`src/rtl/dac_glitch_sequencer.sv`:
```
// Purpose: shapes a DAC voltage glitch (baseline -> glitch code -> baseline) after a trigger edge.
// Latency: first glitch code appears 2+delay cycles after the trigger edge; all outputs are registered.
// Backpressure: none; arm is honoured only in IDLE, abort wins over arm and trigger.
module dac_glitch_sequencer #(
  parameter int DELAY_W = 32,
  parameter int WIDTH_W = 16,
  parameter int DAC_W   = 8
) (
  input  logic               clk,
  input  logic               reset,
  input  logic               arm,
  input  logic               abort,
  input  logic               trigger,
  input  logic [DELAY_W-1:0] delay,
  input  logic [WIDTH_W-1:0] width,
  input  logic [DAC_W-1:0]   base_level,
  input  logic [DAC_W-1:0]   glitch_level,
  output logic [DAC_W-1:0]   dac_level,
  output logic               busy,
  output logic               done,
  output logic               glitch_active,
  output logic [1:0]         state,
  output logic [DELAY_W-1:0] delay_count
);

  typedef enum logic [1:0] {
    S_IDLE   = 2'd0,
    S_ARMED  = 2'd1,
    S_DELAY  = 2'd2,
    S_GLITCH = 2'd3
  } state_t;

  localparam logic [DELAY_W-1:0] DCNT_ONE = DELAY_W'(1);
  localparam logic [WIDTH_W-1:0] WCNT_ONE = WIDTH_W'(1);

  state_t             state_q, state_d;
  logic               trig_q, trig_d;
  logic [DAC_W-1:0]   dac_q, dac_d;
  logic               busy_q, busy_d;
  logic               done_q, done_d;
  logic               glitch_q, glitch_d;
  logic [DELAY_W-1:0] dcnt_q, dcnt_d;
  logic [WIDTH_W-1:0] wcnt_q, wcnt_d;
  logic [DELAY_W-1:0] delay_lat_q, delay_lat_d;
  logic [WIDTH_W-1:0] width_lat_q, width_lat_d;
  logic [DAC_W-1:0]   base_lat_q, base_lat_d;
  logic [DAC_W-1:0]   glitch_lat_q, glitch_lat_d;
  logic               trig_edge;

  // Edge is seen against the previous-cycle sample, so a trigger already high
  // on entry to ARMED must drop and rise again before it fires.
  assign trig_edge = trigger && !trig_q;

  // Next-state, counters, configuration latches and next output values.
  always_comb begin
    state_d      = state_q;
    trig_d       = trigger;
    dac_d        = dac_q;
    done_d       = 1'b0;
    glitch_d     = 1'b0;
    dcnt_d       = dcnt_q;
    wcnt_d       = wcnt_q;
    delay_lat_d  = delay_lat_q;
    width_lat_d  = width_lat_q;
    base_lat_d   = base_lat_q;
    glitch_lat_d = glitch_lat_q;

    if (abort) begin
      // From IDLE nothing is latched yet, so the live baseline is the safe code.
      state_d = S_IDLE;
      dac_d   = (state_q == S_IDLE) ? base_level : base_lat_q;
    end else begin
      case (state_q)
        S_IDLE: begin
          dac_d = base_level;
          if (arm) begin
            delay_lat_d  = delay;
            width_lat_d  = width;
            base_lat_d   = base_level;
            glitch_lat_d = glitch_level;
            state_d      = S_ARMED;
          end
        end
        S_ARMED: begin
          dac_d = base_lat_q;
          if (trig_edge) begin
            state_d = S_DELAY;
            dcnt_d  = '0;
          end
        end
        S_DELAY: begin
          dac_d = base_lat_q;
          if (dcnt_q == delay_lat_q) begin
            if (width_lat_q == '0) begin
              // Zero width: no glitch at all, just report completion.
              state_d = S_IDLE;
              done_d  = 1'b1;
            end else begin
              state_d  = S_GLITCH;
              dac_d    = glitch_lat_q;
              glitch_d = 1'b1;
              wcnt_d   = WCNT_ONE;
            end
          end else if (dcnt_q != '1) begin
            dcnt_d = dcnt_q + DCNT_ONE;
          end
        end
        S_GLITCH: begin
          // wcnt_q counts glitch cycles already on the pins, including this one.
          if (wcnt_q == width_lat_q) begin
            state_d = S_IDLE;
            dac_d   = base_lat_q;
            done_d  = 1'b1;
          end else begin
            dac_d    = glitch_lat_q;
            glitch_d = 1'b1;
            wcnt_d   = wcnt_q + WCNT_ONE;
          end
        end
        default: begin
          state_d = S_IDLE;
          dac_d   = base_level;
        end
      endcase
    end

    busy_d = (state_d != S_IDLE);
  end

  // State and registered outputs; reset forces the DAC to 0 without waiting for clk.
  always_ff @(posedge clk or negedge reset) begin
    if (!reset) begin
      state_q      <= S_IDLE;
      trig_q       <= 1'b0;
      dac_q        <= '0;
      busy_q       <= 1'b0;
      done_q       <= 1'b0;
      glitch_q     <= 1'b0;
      dcnt_q       <= '0;
      wcnt_q       <= '0;
      delay_lat_q  <= '0;
      width_lat_q  <= '0;
      base_lat_q   <= '0;
      glitch_lat_q <= '0;
    end else begin
      state_q      <= state_d;
      trig_q       <= trig_d;
      dac_q        <= dac_d;
      busy_q       <= busy_d;
      done_q       <= done_d;
      glitch_q     <= glitch_d;
      dcnt_q       <= dcnt_d;
      wcnt_q       <= wcnt_d;
      delay_lat_q  <= delay_lat_d;
      width_lat_q  <= width_lat_d;
      base_lat_q   <= base_lat_d;
      glitch_lat_q <= glitch_lat_d;
    end
  end

  assign dac_level     = dac_q;
  assign busy          = busy_q;
  assign done          = done_q;
  assign glitch_active = glitch_q;
  assign state         = state_q;
  assign delay_count   = dcnt_q;

endmodule
```
`config.mk`:
```
export PLATFORM = asap7
export DESIGN_NAME = dac_glitch_sequencer
export DESIGN_NICKNAME = d
export VERILOG_FILES = /design/src/rtl/dac_glitch_sequencer.sv
export SDC_FILE = /design/constraint.sdc
export NUM_CORES = 1
export LEC_CHECK = 0
export BUFFER_PORTS_ARGS = -buffer_cell BUFx2_ASAP7_75t_R
export CAP_MARGIN = 5
export CORE_MARGIN = 1
export CORE_UTILIZATION = 63
export CORNER = TC
export DETAILED_ROUTE_END_ITERATION = 16
export GPL_ROUTABILITY_DRIVEN = 0
export GPL_TIMING_DRIVEN = 0
export HOLD_SLACK_MARGIN = 8.0
export MAX_ROUTING_LAYER = M5
export PLACE_DENSITY = 0.88
export SYNTH_ARGS = -nofsm -noshare
export SYNTH_HDL_FRONTEND = slang
export SYNTH_SLANG_ARGS = --single-unit
```
`constraint.sdc`:
```
# times in ps, capacitances in fF
create_clock -name clk -period 853 [get_ports clk]
set_input_delay 85.3 -clock clk [delete_from_list [all_inputs] [get_ports clk]]
set_output_delay 85.3 -clock clk [all_outputs]
set_load 2 [all_outputs]
```
* Word level (Yosys, flattened, before mapping)
Index checks and enable logic that the tools add are counted.
** Storage, ports and cells
- Register bits after elaboration :: 126
- Input port bits :: 69
- Logic and storage cells :: 68
- Output and inout bits :: 45
** Cells by class
- Reduce and logical (&&, ||, !) cells :: 10
- Multiplexer cells :: 31
- Bitwise logic cells :: 1
- Add/subtract/negate cells :: 2
- Equal/unequal tests :: 12
** Operator list (count)
- 32-bit two-way mux :: 3
- 32-bit case mux with 2 select lines :: 1
- 16-bit two-way mux :: 3
- 8-bit two-way mux :: 5
- 32-bit by 1-bit adder with 32-bit output, second input constant :: 1
- 32-bit == test :: 1
- 32-bit inequality test, second input constant :: 1
- 16-bit case mux with 2 select lines :: 1
- 8-bit case mux with 4 select lines :: 1
- 16-bit by 1-bit adder with 16-bit output, second input constant :: 1
- 16-bit == test :: 1
- 16-bit logical NOT :: 1
- 2-bit two-way mux :: 6
- 2-bit inequality test, second input constant :: 6
- 5-bit AND reduction :: 2
- 1-bit two-way mux :: 8
- 2-bit case mux with 4 select lines :: 1
- 2-bit nonzero test :: 3
- 2-bit == test, second input constant :: 2
- 1-bit case mux with 2 select lines :: 2
- 3-bit AND reduction :: 1
- 2-bit by 1-bit == test with 1-bit output, second input constant :: 1
- 2-bit logical NOT :: 1
- 1-bit logical AND :: 1
- 2 further kinds :: 2

* Depth between registers and ports, before layout
Gate-level depths: netlist of the first run.
- Depth in word-level cells :: 6
- Mapped depth :: 11
- Mapped depth without buffers :: 8

* Least setup slack after synthesis of the first run
OpenSTA, ideal clock, no wires.
- Path type :: flip-flop to flip-flop
- Start point :: reg dcnt_q[0] (netlist: delay_count[0])
- End point :: reg dcnt_q[9] (netlist: delay_count[9])
- Data arrival time :: 427.8 ps
- Setup slack :: 406.4 ps
- Period minus slack after synthesis :: 446.6 ps
- Path buffers :: 2
- Setup time :: 18.9 ps
- Data required time :: 834.1 ps
- Cell stages (with the launch flop) :: 10
- Path through :: DFFASRHQNx1 -> BUFx6f -> OR4x1 -> OR5x1 -> OR4x1 -> OR5x1 -> NAND3x2 -> BUFx6f -> AO221x1 -> OA21x2
** Between the ends
- Longest elaborated chain between the ends :: 4
- Elaborated cells on any way between the ends :: 9
- Those cells by class :: add/sub (1); eq/ne (4); mux (3); reduce/logical (1)
** Ends and longest elaborated chain
- from (decl) :: RTL line 42 : logic [DELAY_W-1:0] dcnt_q, dcnt_d;
- from (signal assigned) :: RTL line 152 : dcnt_q <= dcnt_d;
- 32-bit by 1-bit adder with 32-bit output :: RTL line 105 : dcnt_d = dcnt_q + DCNT_ONE;
- 32-bit two-way mux :: RTL line 104 : end else if (dcnt_q != '1) begin
- 32-bit two-way mux :: RTL line 93 : if (dcnt_q == delay_lat_q) begin
- 32-bit case mux with 2 select lines :: RTL line 73 : case (state_q)
Several ways; a longest one is shown, not always the timed one. The select of a mux whose other input is x is not followed.
A chain may end at the register's enable or synchronous reset.

* Worst setup path in the final report of the first run
- Start point :: reg dcnt_q[0] (netlist: delay_count[0])
- End point :: reg dcnt_q[13] (netlist: delay_count[13])
The elaborated chain is that of the path after synthesis.

==> impl_metrics.py, run 1 <==
metrics = {
    "status": {
        "status": "finished clean",
    },
    "cts": {
        "ctsHtreeMaxLevel": 4,
        "cts_hold_buf": 1,
        "cts_buffers": 17,
        "cts_resized": 0,
        "clock_path_buffers": 2,
        "cts_setup_buffers": 0,
        "cts_tree": "done",
        "path_clk_slew_ps": 14,
        "clock_latency_ps": 84,
        "cts_sinks": 126,
        "cts_root_buf": "BUFx4",
    },
    "cells_and_area": {
        "nets": 1013,
        "antennaDiodeCount": 0,
        "syn_to_final_growth_pct": 22.43,
        "drive_above_1_share": 0.3180,
        "finalCoreUtilization": 0.7893,
    },
    "min_path": {
        "min_path_type": "in2async",
    },
    "drt": {
        "drc_errors": 0,
        "routed_via_density": 7.261,
        "drt_first_iter_violations": 310,
        "num_vias": 7610,
        "avgRoutedWirePerCell_um": 2.070,
        "drt_pass1_iterations": 6,
        "drtAntennaViolNets": 0,
        "finalWirelength_um": 2169,
    },
    "floorplanning": {
        "initial_utilization": 0.6447,
        "dieHeight_um": 14.65,
        "die_area_um2": 214.5,
        "die_w_um": 14.65,
        "rows": 46,
        "io_pins": 114,
        "core_area_um2": 156.3,
    },
    "global_routing": {
        "grt_pass1_vias": 6824,
        "grt_use_m2": 0.3142,
        "use_m4": 0.03425,
        "grt_max_degree": 58,
        "m3_usage": 0.2389,
        "grt_pass1_wl_um": 3446,
        "busiest_layer": "M2",
        "gr-usage-all-layers": 0.1654,
        "overflow": 0,
    },
    "worst_setup_path": {
        "worst_r2r_startpoint": "delay_count[0]$_DFFE_PN0P_",
        "ff2ff_path_depth": 9,
        "crit_start": "delay_count[0]$_DFFE_PN0P_",
        "cp_slowest_stage_delay_ps": 72,
        "worstPathMaxFanout": 10,
        "worstSetupPathType": "reg2reg",
        "crit_required_ps": 916,
        "cp.arrival_ps": 556,
        "r2r_slack_ps": 360,
        "crit_path_start_kind": "flip-flop",
        "crit-reg2reg-capture": "delay_count[13]$_DFFE_PN0P_",
        "slowest_stage": "OR5x1",
        "critPathCaptureType": "flip-flop",
        "path_cells": "BUFx6f -> OR4x1 -> OR5x1 -> OR4x1 -> OR5x1 -> NAND3x2 -> BUFx4f -> AO32x1 -> OA21x2",
    },
    "timing": {
        "fmax_mhz": 2028,
        "setup_violations": 0,
        "drv_slew": 0,
        "tns_ps": 0,
        "final-hold-violation-count": 0,
        "tightest_slew_ps": 98.42,
        "period_minus_slack_ps": 493.0,
        "fin_crit_sh": 0.5780,
        "fin_skew_ps": 6.330,
        "worst_slack_ps": 360.0,
        "max_slew_margin": 0.6925,
        "rsz0062_at_grt": "false",
        "whs_ps": 10.74,
    },
    "power": {
        "leakage_nw": 85.88,
        "cellPowerDensity_nw_per_um2": 4997,
        "total_power_uw": 616.4,
        "vdd_drop_max_uv": 1927,
    },
    "logic_synthesis": {
        "syn_area_um2": 100.7,
        "yosysWarnings": 1,
        "syn_inst": 684,
        "seq_area_frac_synth": 0.4741,
        "synth_most_common_cell": "DFFASRHQNx1",
        "synth_top_cells_by_count": "DFFASRHQNx1 (126), AO21x1 (102), INVx1 (74)",
        "synth.distinct_cells": 31,
        "ys.flop_type": "DFFASRHQNx1",
        "synth_area_leaders": "DFFASRHQNx1 (47%), AO21x1 (8.9%), XNOR2x2 (7.8%)",
        "yosys.area.top_type_share": 0.4741,
        "ys_seq_elements": 126,
        "yosysTopAreaCell": "DFFASRHQNx1",
        "post_synth.cell_area_avg_um2": 0.1473,
        "async_flop_share": 1.000,
    },
    "place": {
        "portBuffers": 113,
        "pre_cts_ws_ps": 374.5,
        "dp_hpwl_um": 1599,
    },
    "job": {
        "cap_viol_max_count": 0,
    },
}
cells by family after synthesis:
kind of cell | synth area share
AOI/OAI and AO/OA | 0.2003
and+or+nand+nor | 0.1816
DFF | 0.4741
other | 0.0004342
buffers and inverters | 0.06556
xor gates and xnor gates | 0.07800
layer usage:
layer / part of all wire / up-vias / routed length, um
M7: 0 / - / 0
M2: 0.35 / 4063 / 749
M4: 0.14 / 87 / 309
M1: - / 2730 / -
M5: 0.040 / 0 / 86
M3: 0.47 / 730 / 1024
M6: 0 / 0 / 0
metrics by stage:
| stage | cells | cell area [um^2] |
|---|---|---|
| global placement | 1014 | 117.1 |
| floorplan | 809 | 106.2 |
| finish | 1048 | 123.3 |
| detailed placement | 1016 | 117.9 |
| CTS | 1048 | 123.3 |
| global route | 1048 | 123.3 |
cell usage in the layout, fill, tap and decap left out, types with 3 or more instances in the layout:
cell	n
INVx1	74
DFFASRHQNx1	126
AO221x1	17
NOR2x1	61
AND4x1	17
AND3x1	13
BUFx8	4
BUFx6f	3
OR3x1	26
XNOR2x2	49
AO21x1	102
OA21x2	31
AND5x1	3
OR2x2	12
BUFx2	154
BUFx10	20
AND2x2	18
TIEHIx1	126
AO32x1	7
OAI21x1	29
NAND2x1	20
OR5x1	6
OR4x1	19
state kept, by name, indices dropped and copies added, names as in the netlist:
register       flops
done               1
wcnt_q            16
busy               1
state              2
glitch_active      1
delay_lat_q       32
base_lat_q         8
glitch_lat_q       8
delay_count       32
width_lat_q       16
dac_level          8
trig_q             1
power by group:
| group | internal [mW] | total [mW] | switching, mW |
|---|---|---|---|
| Combinational | 0.107 | 0.195 | 0.0881 |
| Sequential | 0.194 | 0.231 | 0.0374 |
| Clock | 0.122 | 0.190 | 0.0681 |
| Total | 0.423 | 0.616 | 0.194 |
final cells by class:
| class | count | area (um^2) |
|---|---|---|
| plain buffers | 42 | 3.368 |
| clock buffers | 29 | 5.176 |
| clock inverters | 2 | 0.1750 |
| fillers | 762 | 32.92 |
| inverters | 74 | 3.237 |
| multi-input cells | 441 | 46.34 |
| flip-flops and latches | 126 | 47.76 |
| well taps | 92 | 2.683 |
| tie cells | 126 | 5.511 |
| repair buffers | 116 | 9.098 |
critical path: cells and delay by family, from the launching register on:
family / cells / cell delay [ps]
AO/OA/AOI/OAI: 2 / 50
AND/OR/NAND/NOR: 5 / 297
buffers and inverters: 2 / 60
flip-flops: 1 / 60
worst max path at each step:
stage | end | slack (ps) | cells after the start
after floorplan | delay_count[9]$_DFFE_PN0P_ | 406 | 9
after global placement | delay_count[9]$_DFFE_PN0P_ | 376 | 9
after detailed placement | delay_count[12]$_DFFE_PN0P_ | 375 | 9
after CTS | delay_count[13]$_DFFE_PN0P_ | 366 | 9
after global routing | delay_count[13]$_DFFE_PN0P_ | 351 | 9
final | delay_count[13]$_DFFE_PN0P_ | 360 | 9
Power figures use the tool's default switching activity.
==> run 2, diff against run 1 <==
--- a/config.mk
+++ b/config.mk
@@ -5,17 +5,18 @@
 export SDC_FILE = /design/constraint.sdc
 export NUM_CORES = 1
 export LEC_CHECK = 0
+export ABC_AREA = 1
 export BUFFER_PORTS_ARGS = -buffer_cell BUFx2_ASAP7_75t_R
 export CAP_MARGIN = 5
 export CORE_MARGIN = 1
-export CORE_UTILIZATION = 63
+export CORE_UTILIZATION = 59
 export CORNER = TC
 export DETAILED_ROUTE_END_ITERATION = 16
 export GPL_ROUTABILITY_DRIVEN = 0
 export GPL_TIMING_DRIVEN = 0
 export HOLD_SLACK_MARGIN = 8.0
 export MAX_ROUTING_LAYER = M5
-export PLACE_DENSITY = 0.88
+export PLACE_DENSITY = 0.82
 export SYNTH_ARGS = -nofsm -noshare
 export SYNTH_HDL_FRONTEND = slang
 export SYNTH_SLANG_ARGS = --single-unit
==> constraint.sdc (replaced) <==
# times in ps, capacitances in fF
create_clock -name clk -period 510 [get_ports clk]
set_input_delay 51 -clock clk [delete_from_list [all_inputs] [get_ports clk]]
set_output_delay 51 -clock clk [all_outputs]
set_load 2 [all_outputs]
==> run 2 against run 1 <==
  * Combinational power increased by 92%
  * First-iteration DRC count decreased by 71%
  * Global-route usage decreased by 0.98 points
  * Critical endpoint is now delay_count[12]$_DFFE_PN0P_
==> impl_metrics.py, run 2 <==
metrics = {
    "logic_synthesis": {
        "synth_top_cells_by_count": "NAND2x1 (130), DFFASRHQNx1 (126), OAI21x1 (104)",
        "synth.distinct_cells": 28,
        "seq_area_frac_synth": 0.4074,
        "synth_xor_area_frac": 0.08070,
        "synth_most_common_cell": "NAND2x1",
        "synth_comb_area_leader": "simple AND/OR/NAND/NOR gates",
        "synthSimpleGateAreaFrac": 0.2399,
        "yosys.area.top_type_share": 0.4074,
        "yosysWarnings": 1,
        "post_synth.cell_area_avg_um2": 0.1399,
        "synth_fa_ha_area_frac": 0,
        "synth-compound-area-share": 0.2100,
        "synth_area_leaders": "DFFASRHQNx1 (41%), OAI21x1 (10%), NAND2x1 (9.7%)",
        "yosysTopAreaCell": "DFFASRHQNx1",
        "async_flop_share": 1.000,
        "ys_seq_elements": 126,
        "syn_area_um2": 117.3,
        "ys.flop_type": "DFFASRHQNx1",
        "syn_inst": 838,
    },
    "power": {
        "switching_power_uw": 364.5,
        "p_int_uw": 726.8,
        "leakage_nw": 105.6,
        "cellPowerDensity_nw_per_um2": 7332,
        "seqPwrFrac": 0.365,
        "switching_share": 0.3340,
        "vdd_drop_max_uv": 2975,
        "comb_power_share": 0.343,
        "clkPwrFrac": 0.292,
        "total_power_mw": 1.091,
    },
    "timing": {
        "fin_skew_ps": 5.679,
        "tns_ps": 0,
        "period_minus_slack_ps": 431.3,
        "max_slew_margin": 0.5644,
        "rsz0062_at_grt": "false",
        "fin_crit_sh": 0.8457,
        "tightest_slew_ps": 139.4,
        "fmax_mhz": 2319,
        "final-hold-violation-count": 0,
        "setup_violations": 0,
        "drv_slew": 0,
    },
    "worst_setup_path": {
        "slowest_stage": "DFFASRHQNx1",
        "cp_slowest_stage_delay_ps": 80,
        "worstSetupPathType": "reg2reg",
        "r2r_slack_ps": 79,
        "worstPathMaxFanout": 10,
        "ff2ff_path_depth": 13,
        "path_cells": "NOR2x2 -> AND2x4 -> NAND2x2 -> NOR2x2 -> NAND3x2 -> NOR2x2 -> NAND3x2 -> NOR2x2 -> NOR2x2 -> INVx2 -> BUFx6f -> BUFx12f -> OAI21x1",
        "crit_path_start_kind": "flip-flop",
        "cp.arrival_ps": 493,
        "critPathCaptureType": "flip-flop",
        "crit-reg2reg-capture": "delay_count[12]$_DFFE_PN0P_",
        "worst_r2r_startpoint": "delay_count[1]$_DFFE_PN0P_",
        "crit_required_ps": 571,
        "cpMostUsedCell": "NOR2x2",
    },
    "cells_and_area": {
        "syn_to_final_growth_pct": 26.96,
        "final_cell_mix": "BUFx2 (278), NAND2x1 (130), DFFASRHQNx1 (126), TIEHIx1 (126), OAI21x1 (104)",
        "nFillCells": 953,
        "drive_above_1_share": 0.3759,
        "nets": 1286,
        "antennaDiodeCount": 0,
        "layout_commonest_cell": "BUFx2",
    },
    "global_routing": {
        "grt_max_degree": 61,
        "overflow": 0,
        "grt_pass1_vias": 8270,
        "gr-usage-all-layers": 0.1556,
        "grt_pass1_wl_um": 4029,
    },
    "floorplanning": {
        "dieHeight_um": 16.10,
        "io_pins": 114,
        "die_w_um": 16.10,
        "die_area_um2": 259.1,
        "core_area_um2": 193.3,
        "rows": 51,
        "initial_utilization": 0.6065,
    },
    "cts": {
        "clock_path_buffers": 2,
        "cts_tree": "done",
        "cts_root_buf": "BUFx4",
        "cts_sinks": 126,
        "ctsHtreeMaxLevel": 4,
        "path_clk_slew_ps": 15,
        "cts_buffers": 17,
        "clock_latency_ps": 84,
    },
    "place": {
        "dp_hpwl_um": 1770,
        "portBuffers": 113,
    },
    "status": {
        "status": "finished clean",
    },
    "drt": {
        "finalWirelength_um": 2503,
        "drtAntennaViolNets": 0,
        "num_vias": 8721,
        "drc_errors": 0,
        "avgRoutedWirePerCell_um": 1.881,
        "routed_via_density": 6.552,
        "drt_pass1_iterations": 4,
        "drt_first_iter_violations": 91,
    },
    "min_path": {
        "hold_path_depth": 3,
        "holdCritStartpoint": "delay[31]",
        "hold_end": "delay_lat_q[31]$_DFFE_PN0P_",
        "min_path_type": "in2reg",
    },
    "job": {
        "cap_viol_max_count": 0,
    },
}
==> run 2: changes by cell type in the layout (fill, tap and decap cells not counted), moves of 35 or more <==
cell / before / now
XNOR2x2: 49 / 14
BUFx2: 154 / 278
NAND2x1: 20 / 130
XOR2x2: 0 / 45
AO21x1: 102 / 36
OAI21x1: 29 / 104
==> run 2: worst max path at each step <==
| stage | startpoint | end | slack (ps) | depth (start not counted) |
|---|---|---|---|---|
| after floorplan | delay_count[1]$_DFFE_PN0P_ | delay_count[12]$_DFFE_PN0P_ | 121 | 13 |
| after global placement | delay_count[1]$_DFFE_PN0P_ | delay_count[12]$_DFFE_PN0P_ | 89 | 13 |
| after detailed placement | delay_count[1]$_DFFE_PN0P_ | delay_count[12]$_DFFE_PN0P_ | 84 | 13 |
| after CTS | delay_count[1]$_DFFE_PN0P_ | delay_count[12]$_DFFE_PN0P_ | 84 | 13 |
| after global routing | delay_count[1]$_DFFE_PN0P_ | delay_count[12]$_DFFE_PN0P_ | 69 | 13 |
| final | delay_count[1]$_DFFE_PN0P_ | delay_count[12]$_DFFE_PN0P_ | 79 | 13 |
==> run 2: worst max-delay path: cells and delay by family (launching register included) <==
kind	cells	cell delay, ps
AND/OR/NAND/NOR	9	242
flip-flops	1	80
buffers and inverters	3	63
AO/OA/AOI/OAI	1	14
==> run 2: timing repair <==
item / 4_1_cts / 5_1_grt
endpoints found under the setup margin: 0 / 0
setup buffers: 0 / 0
endpoints found under the hold margin: 93 / 7
hold buffers: 113 / 7
gates resized for setup: 0 / 0
==> run 2: metal layers <==
metal  routed length, um  GRT usage  up-vias
M7                     0          -        -
M6                     0          -        0
M5                    69    0.02907        0
M4                   259    0.02575       75
M3                  1285     0.2500      558
M2                   888     0.2771     4752
M1                     -          -     3336
==> run 2: through the flow <==
stage	instance area, um^2	hold slack [ps]	std cells	util	worst slack, ps
2_1_floorplan	122.7	29.84	963	-	121.1
3_3_place_gp	133.9	59.37	1178	0.6928	89.05
3_5_place_dp	134.8	59.66	1180	0.6974	83.76
4_1_cts	148.4	8.174	1324	0.7673	83.71
5_1_grt	148.9	8.027	1331	0.7700	69.47
6_report	148.9	10.72	1331	0.7700	78.70
==> run 2: cell type report <==
cell class	count	area, um^2	area share
clock buffer	29	5.103	0.03428
timing repair buffer	235	17.89	0.1202
clock inverter	2	0.1750	0.001175
tap	102	2.974	0.01998
multi-input combinational	586	62.21	0.4179
tie	126	5.511	0.03702
buffer	46	3.718	0.02498
sequential	126	47.76	0.3209
inverter	79	3.514	0.02360
==> run 2: kinds of logic after synthesis <==
kind of cell	after synthesis
AOI/OAI and AO/OA	228
xor gates and xnor gates	59
buffers and inverters	125
DFF	126
other	1
and+or+nand+nor	299
==> run 2: power by group through the flow <==
stage	registers, mW	logic (mW)	clock network [mW]
after floorplan	0.393	0.297	0
after global placement	0.403	0.350	0
after detailed placement	0.403	0.357	0
after CTS	0.398	0.373	0.320
after global routing	0.402	0.393	0.328
final	0.398	0.375	0.318
==> run 3, diff against run 2 <==
--- a/config.mk
+++ b/config.mk
@@ -5,18 +5,18 @@
 export SDC_FILE = /design/constraint.sdc
 export NUM_CORES = 1
 export LEC_CHECK = 0
-export ABC_AREA = 1
+export ABC_AREA = 0
 export BUFFER_PORTS_ARGS = -buffer_cell BUFx2_ASAP7_75t_R
 export CAP_MARGIN = 5
 export CORE_MARGIN = 1
-export CORE_UTILIZATION = 59
+export CORE_UTILIZATION = 53
 export CORNER = TC
 export DETAILED_ROUTE_END_ITERATION = 16
 export GPL_ROUTABILITY_DRIVEN = 0
 export GPL_TIMING_DRIVEN = 0
 export HOLD_SLACK_MARGIN = 8.0
 export MAX_ROUTING_LAYER = M5
-export PLACE_DENSITY = 0.82
+export PLACE_DENSITY = 0.79
 export SYNTH_ARGS = -nofsm -noshare
 export SYNTH_HDL_FRONTEND = slang
 export SYNTH_SLANG_ARGS = --single-unit
==> constraint.sdc (replaced) <==
# times in ps, capacitances in fF
create_clock -name clk -period 360 [get_ports clk]
set_input_delay 36 -clock clk [delete_from_list [all_inputs] [get_ports clk]]
set_output_delay 36 -clock clk [all_outputs]
set_load 2 [all_outputs]
==> run 3 against run 2 <==
  * The run now ends with negative setup slack unresolved
  * Worst setup slack worse by 140 ps
  * Wire length grew 2.2%
  * Global-route usage increased by 0.73 points
  * Hold slack better by 0.93 ps
  * Final cell count is 4.1% lower
  * Non-clock buffer count grew 95
  * Clock-buffer cell count fell by 11
  * Largest power group is now combinational cells
  * Power up 40%
  * Sequential cell count stayed put
  * Critical path depth shrank 4
==> impl_metrics.py, run 3 (same netlist as run 1, synthesis figures left out) <==
metrics = {
    "drt": {
        "avgRoutedWirePerCell_um": 2.005,
        "num_vias": 8627,
        "drc_errors": 0,
        "routed_via_density": 6.761,
        "drt_first_iter_violations": 313,
        "drt_pass1_iterations": 4,
        "drtAntennaViolNets": 0,
        "finalWirelength_um": 2558,
    },
    "power": {
        "leakage_nw": 106.6,
        "vdd_drop_max_uv": 4004,
        "cellPowerDensity_nw_per_um2": 10790,
        "total_power_mw": 1.523,
    },
    "cts": {
        "clock_latency_ps": 83,
        "cts_tree": "done",
        "cts_sinks": 126,
        "path_clk_slew_ps": 16,
        "ctsHtreeMaxLevel": 4,
        "cts_root_buf": "BUFx4",
        "cts_buffers": 17,
        "clock_path_buffers": 2,
    },
    "cells_and_area": {
        "layout_commonest_cell": "BUFx2",
        "final_cell_mix": "BUFx2 (326), DFFASRHQNx1 (126), TIEHIx1 (126)",
        "nets": 1232,
        "stdcell_count": 1276,
        "post-route-cell-area_um2": 141.2,
        "seq_area_um2": 47.76,
        "multi_input_area_um2": 46.90,
        "drive_above_1_share": 0.4507,
        "nFillCells": 872,
        "syn_to_final_growth_pct": 40.14,
        "antennaDiodeCount": 0,
    },
    "floorplanning": {
        "io_pins": 114,
        "core_area_um2": 185.2,
        "die_w_um": 15.79,
        "rows": 50,
        "die_area_um2": 249.2,
        "initial_utilization": 0.5441,
        "dieHeight_um": 15.79,
    },
    "min_path": {
        "holdCritStartpoint": "base_level[4]",
        "min_path_type": "in2reg",
        "hold_end": "base_lat_q[4]$_DFFE_PN0P_",
        "hold_path_depth": 4,
    },
    "worst_setup_path": {
        "crit_path_start_kind": "flip-flop",
        "cp.arrival_ps": 482,
        "crit-reg2reg-capture": "delay_count[24]$_DFFE_PN0P_",
        "path_cells": "OR4x1 -> OR5x1 -> OR4x2 -> OR5x1 -> BUFx3 -> AO31x2 -> BUFx6f -> OAI21x1 -> OA21x2",
        "cp_slowest_stage_delay_ps": 65,
        "ff2ff_path_depth": 9,
        "crit_buf_inv": 2,
        "crit_required_ps": 423,
        "slowest_stage": "OR5x1",
        "worstPathMaxFanout": 5,
        "r2r_slack_ps": -59,
        "worst_r2r_startpoint": "delay_count[1]$_DFFE_PN0P_",
        "path_depth": 9,
        "crit_family": "simple AND/OR/NAND/NOR gates",
        "critPathCaptureType": "flip-flop",
        "cpMostUsedCell": "OR5x1",
        "worstSetupPathType": "reg2reg",
    },
    "timing": {
        "final-hold-violation-count": 0,
        "rsz0062_at_grt": "true",
        "fin_crit_sh": 1.165,
        "drv_slew": 0,
        "worst_slack_ps": -59.41,
        "tns_ps": -1731,
        "period_minus_slack_ps": 419.4,
        "max_slew_margin": 0.5701,
        "fin_skew_ps": 5.556,
        "setup_violations": 32,
        "fmax_mhz": 2384,
        "tightest_slew_ps": 137.6,
    },
    "place": {
        "place_area_um2": 118.6,
        "placed_cells": 1024,
        "dp_hpwl_um": 1629,
        "portBuffers": 113,
        "pre_cts_ws_ps": -115.0,
    },
    "global_routing": {
        "gr-usage-all-layers": 0.1629,
        "grt_pass1_vias": 8051,
        "overflow": 0,
        "grt_max_degree": 60,
        "grt_pass1_wl_um": 3979,
    },
    "job": {
        "cap_viol_max_count": 0,
    },
    "status": {
        "status": "complete, but fails checks",
        "violations": "negative setup slack",
    },
}
==> run 3: worst max-delay path by stage <==
stage / startpoint / end / slack [ps]
2_1_floorplan: delay_count[1]$_DFFE_PN0P_ / delay_count[12]$_DFFE_PN0P_ / -81
3_3_place_gp: delay_count[1]$_DFFE_PN0P_ / delay_count[12]$_DFFE_PN0P_ / -114
3_5_place_dp: delay_count[1]$_DFFE_PN0P_ / delay_count[12]$_DFFE_PN0P_ / -115
4_1_cts: delay_count[0]$_DFFE_PN0P_ / delay_count[6]$_DFFE_PN0P_ / -75
5_1_grt: delay_count[1]$_DFFE_PN0P_ / delay_count[24]$_DFFE_PN0P_ / -67
6_report: delay_count[1]$_DFFE_PN0P_ / delay_count[24]$_DFFE_PN0P_ / -59
==> run 3: per-layer routing <==
metal / up-vias / GRT usage / wire, um
M4: 74 / 0.02608 / 315
M7: - / - / 0
M1: 3169 / - / -
M6: 0 / - / 0
M3: 751 / 0.2585 / 1282
M2: 4633 / 0.2951 / 880
M5: 0 / 0.03156 / 79
==> run 3: layout make-up <==
type / instances / share of cell area
buffer: 39 / 0.02447
inverter: 74 / 0.02334
timing repair buffer: 337 / 0.1844
sequential: 126 / 0.3383
tie: 126 / 0.03903
clock inverter: 14 / 0.01229
clock buffer: 18 / 0.02530
tap: 100 / 0.02065
multi-input combinational: 442 / 0.3322
==> run 3: power by group <==
group / switching, mW / leakage [nW] / internal, mW
clock network: 0.195 / 6.93 / 0.226
registers: 0.0872 / 20.8 / 0.459
logic: 0.238 / 78.9 / 0.318
==> run 3: tightest hold or removal path, stage by stage <==
cell and delay, ps:
BUFx2 15, BUFx2 19, AND2x2 20, AO21x1 18
==> run 3: timing repair <==
action                                  4_1_cts  5_1_grt
endpoints found under the hold margin       107       13
resized for setup                            15        5
hold buffers                                172       13
setup buffers                                26        8
endpoints found under the setup margin       48       49
gates cloned                                  4        0
pin swaps                                    13       11
==> run 3: through the flow <==
stage | hold WS (ps) | util
2_1_floorplan | 14.84 | -
3_3_place_gp | 43.67 | 0.6355
3_5_place_dp | 43.80 | 0.6404
4_1_cts | 8.034 | 0.7531
5_1_grt | 8.246 | 0.7625
6_report | 11.65 | 0.7625
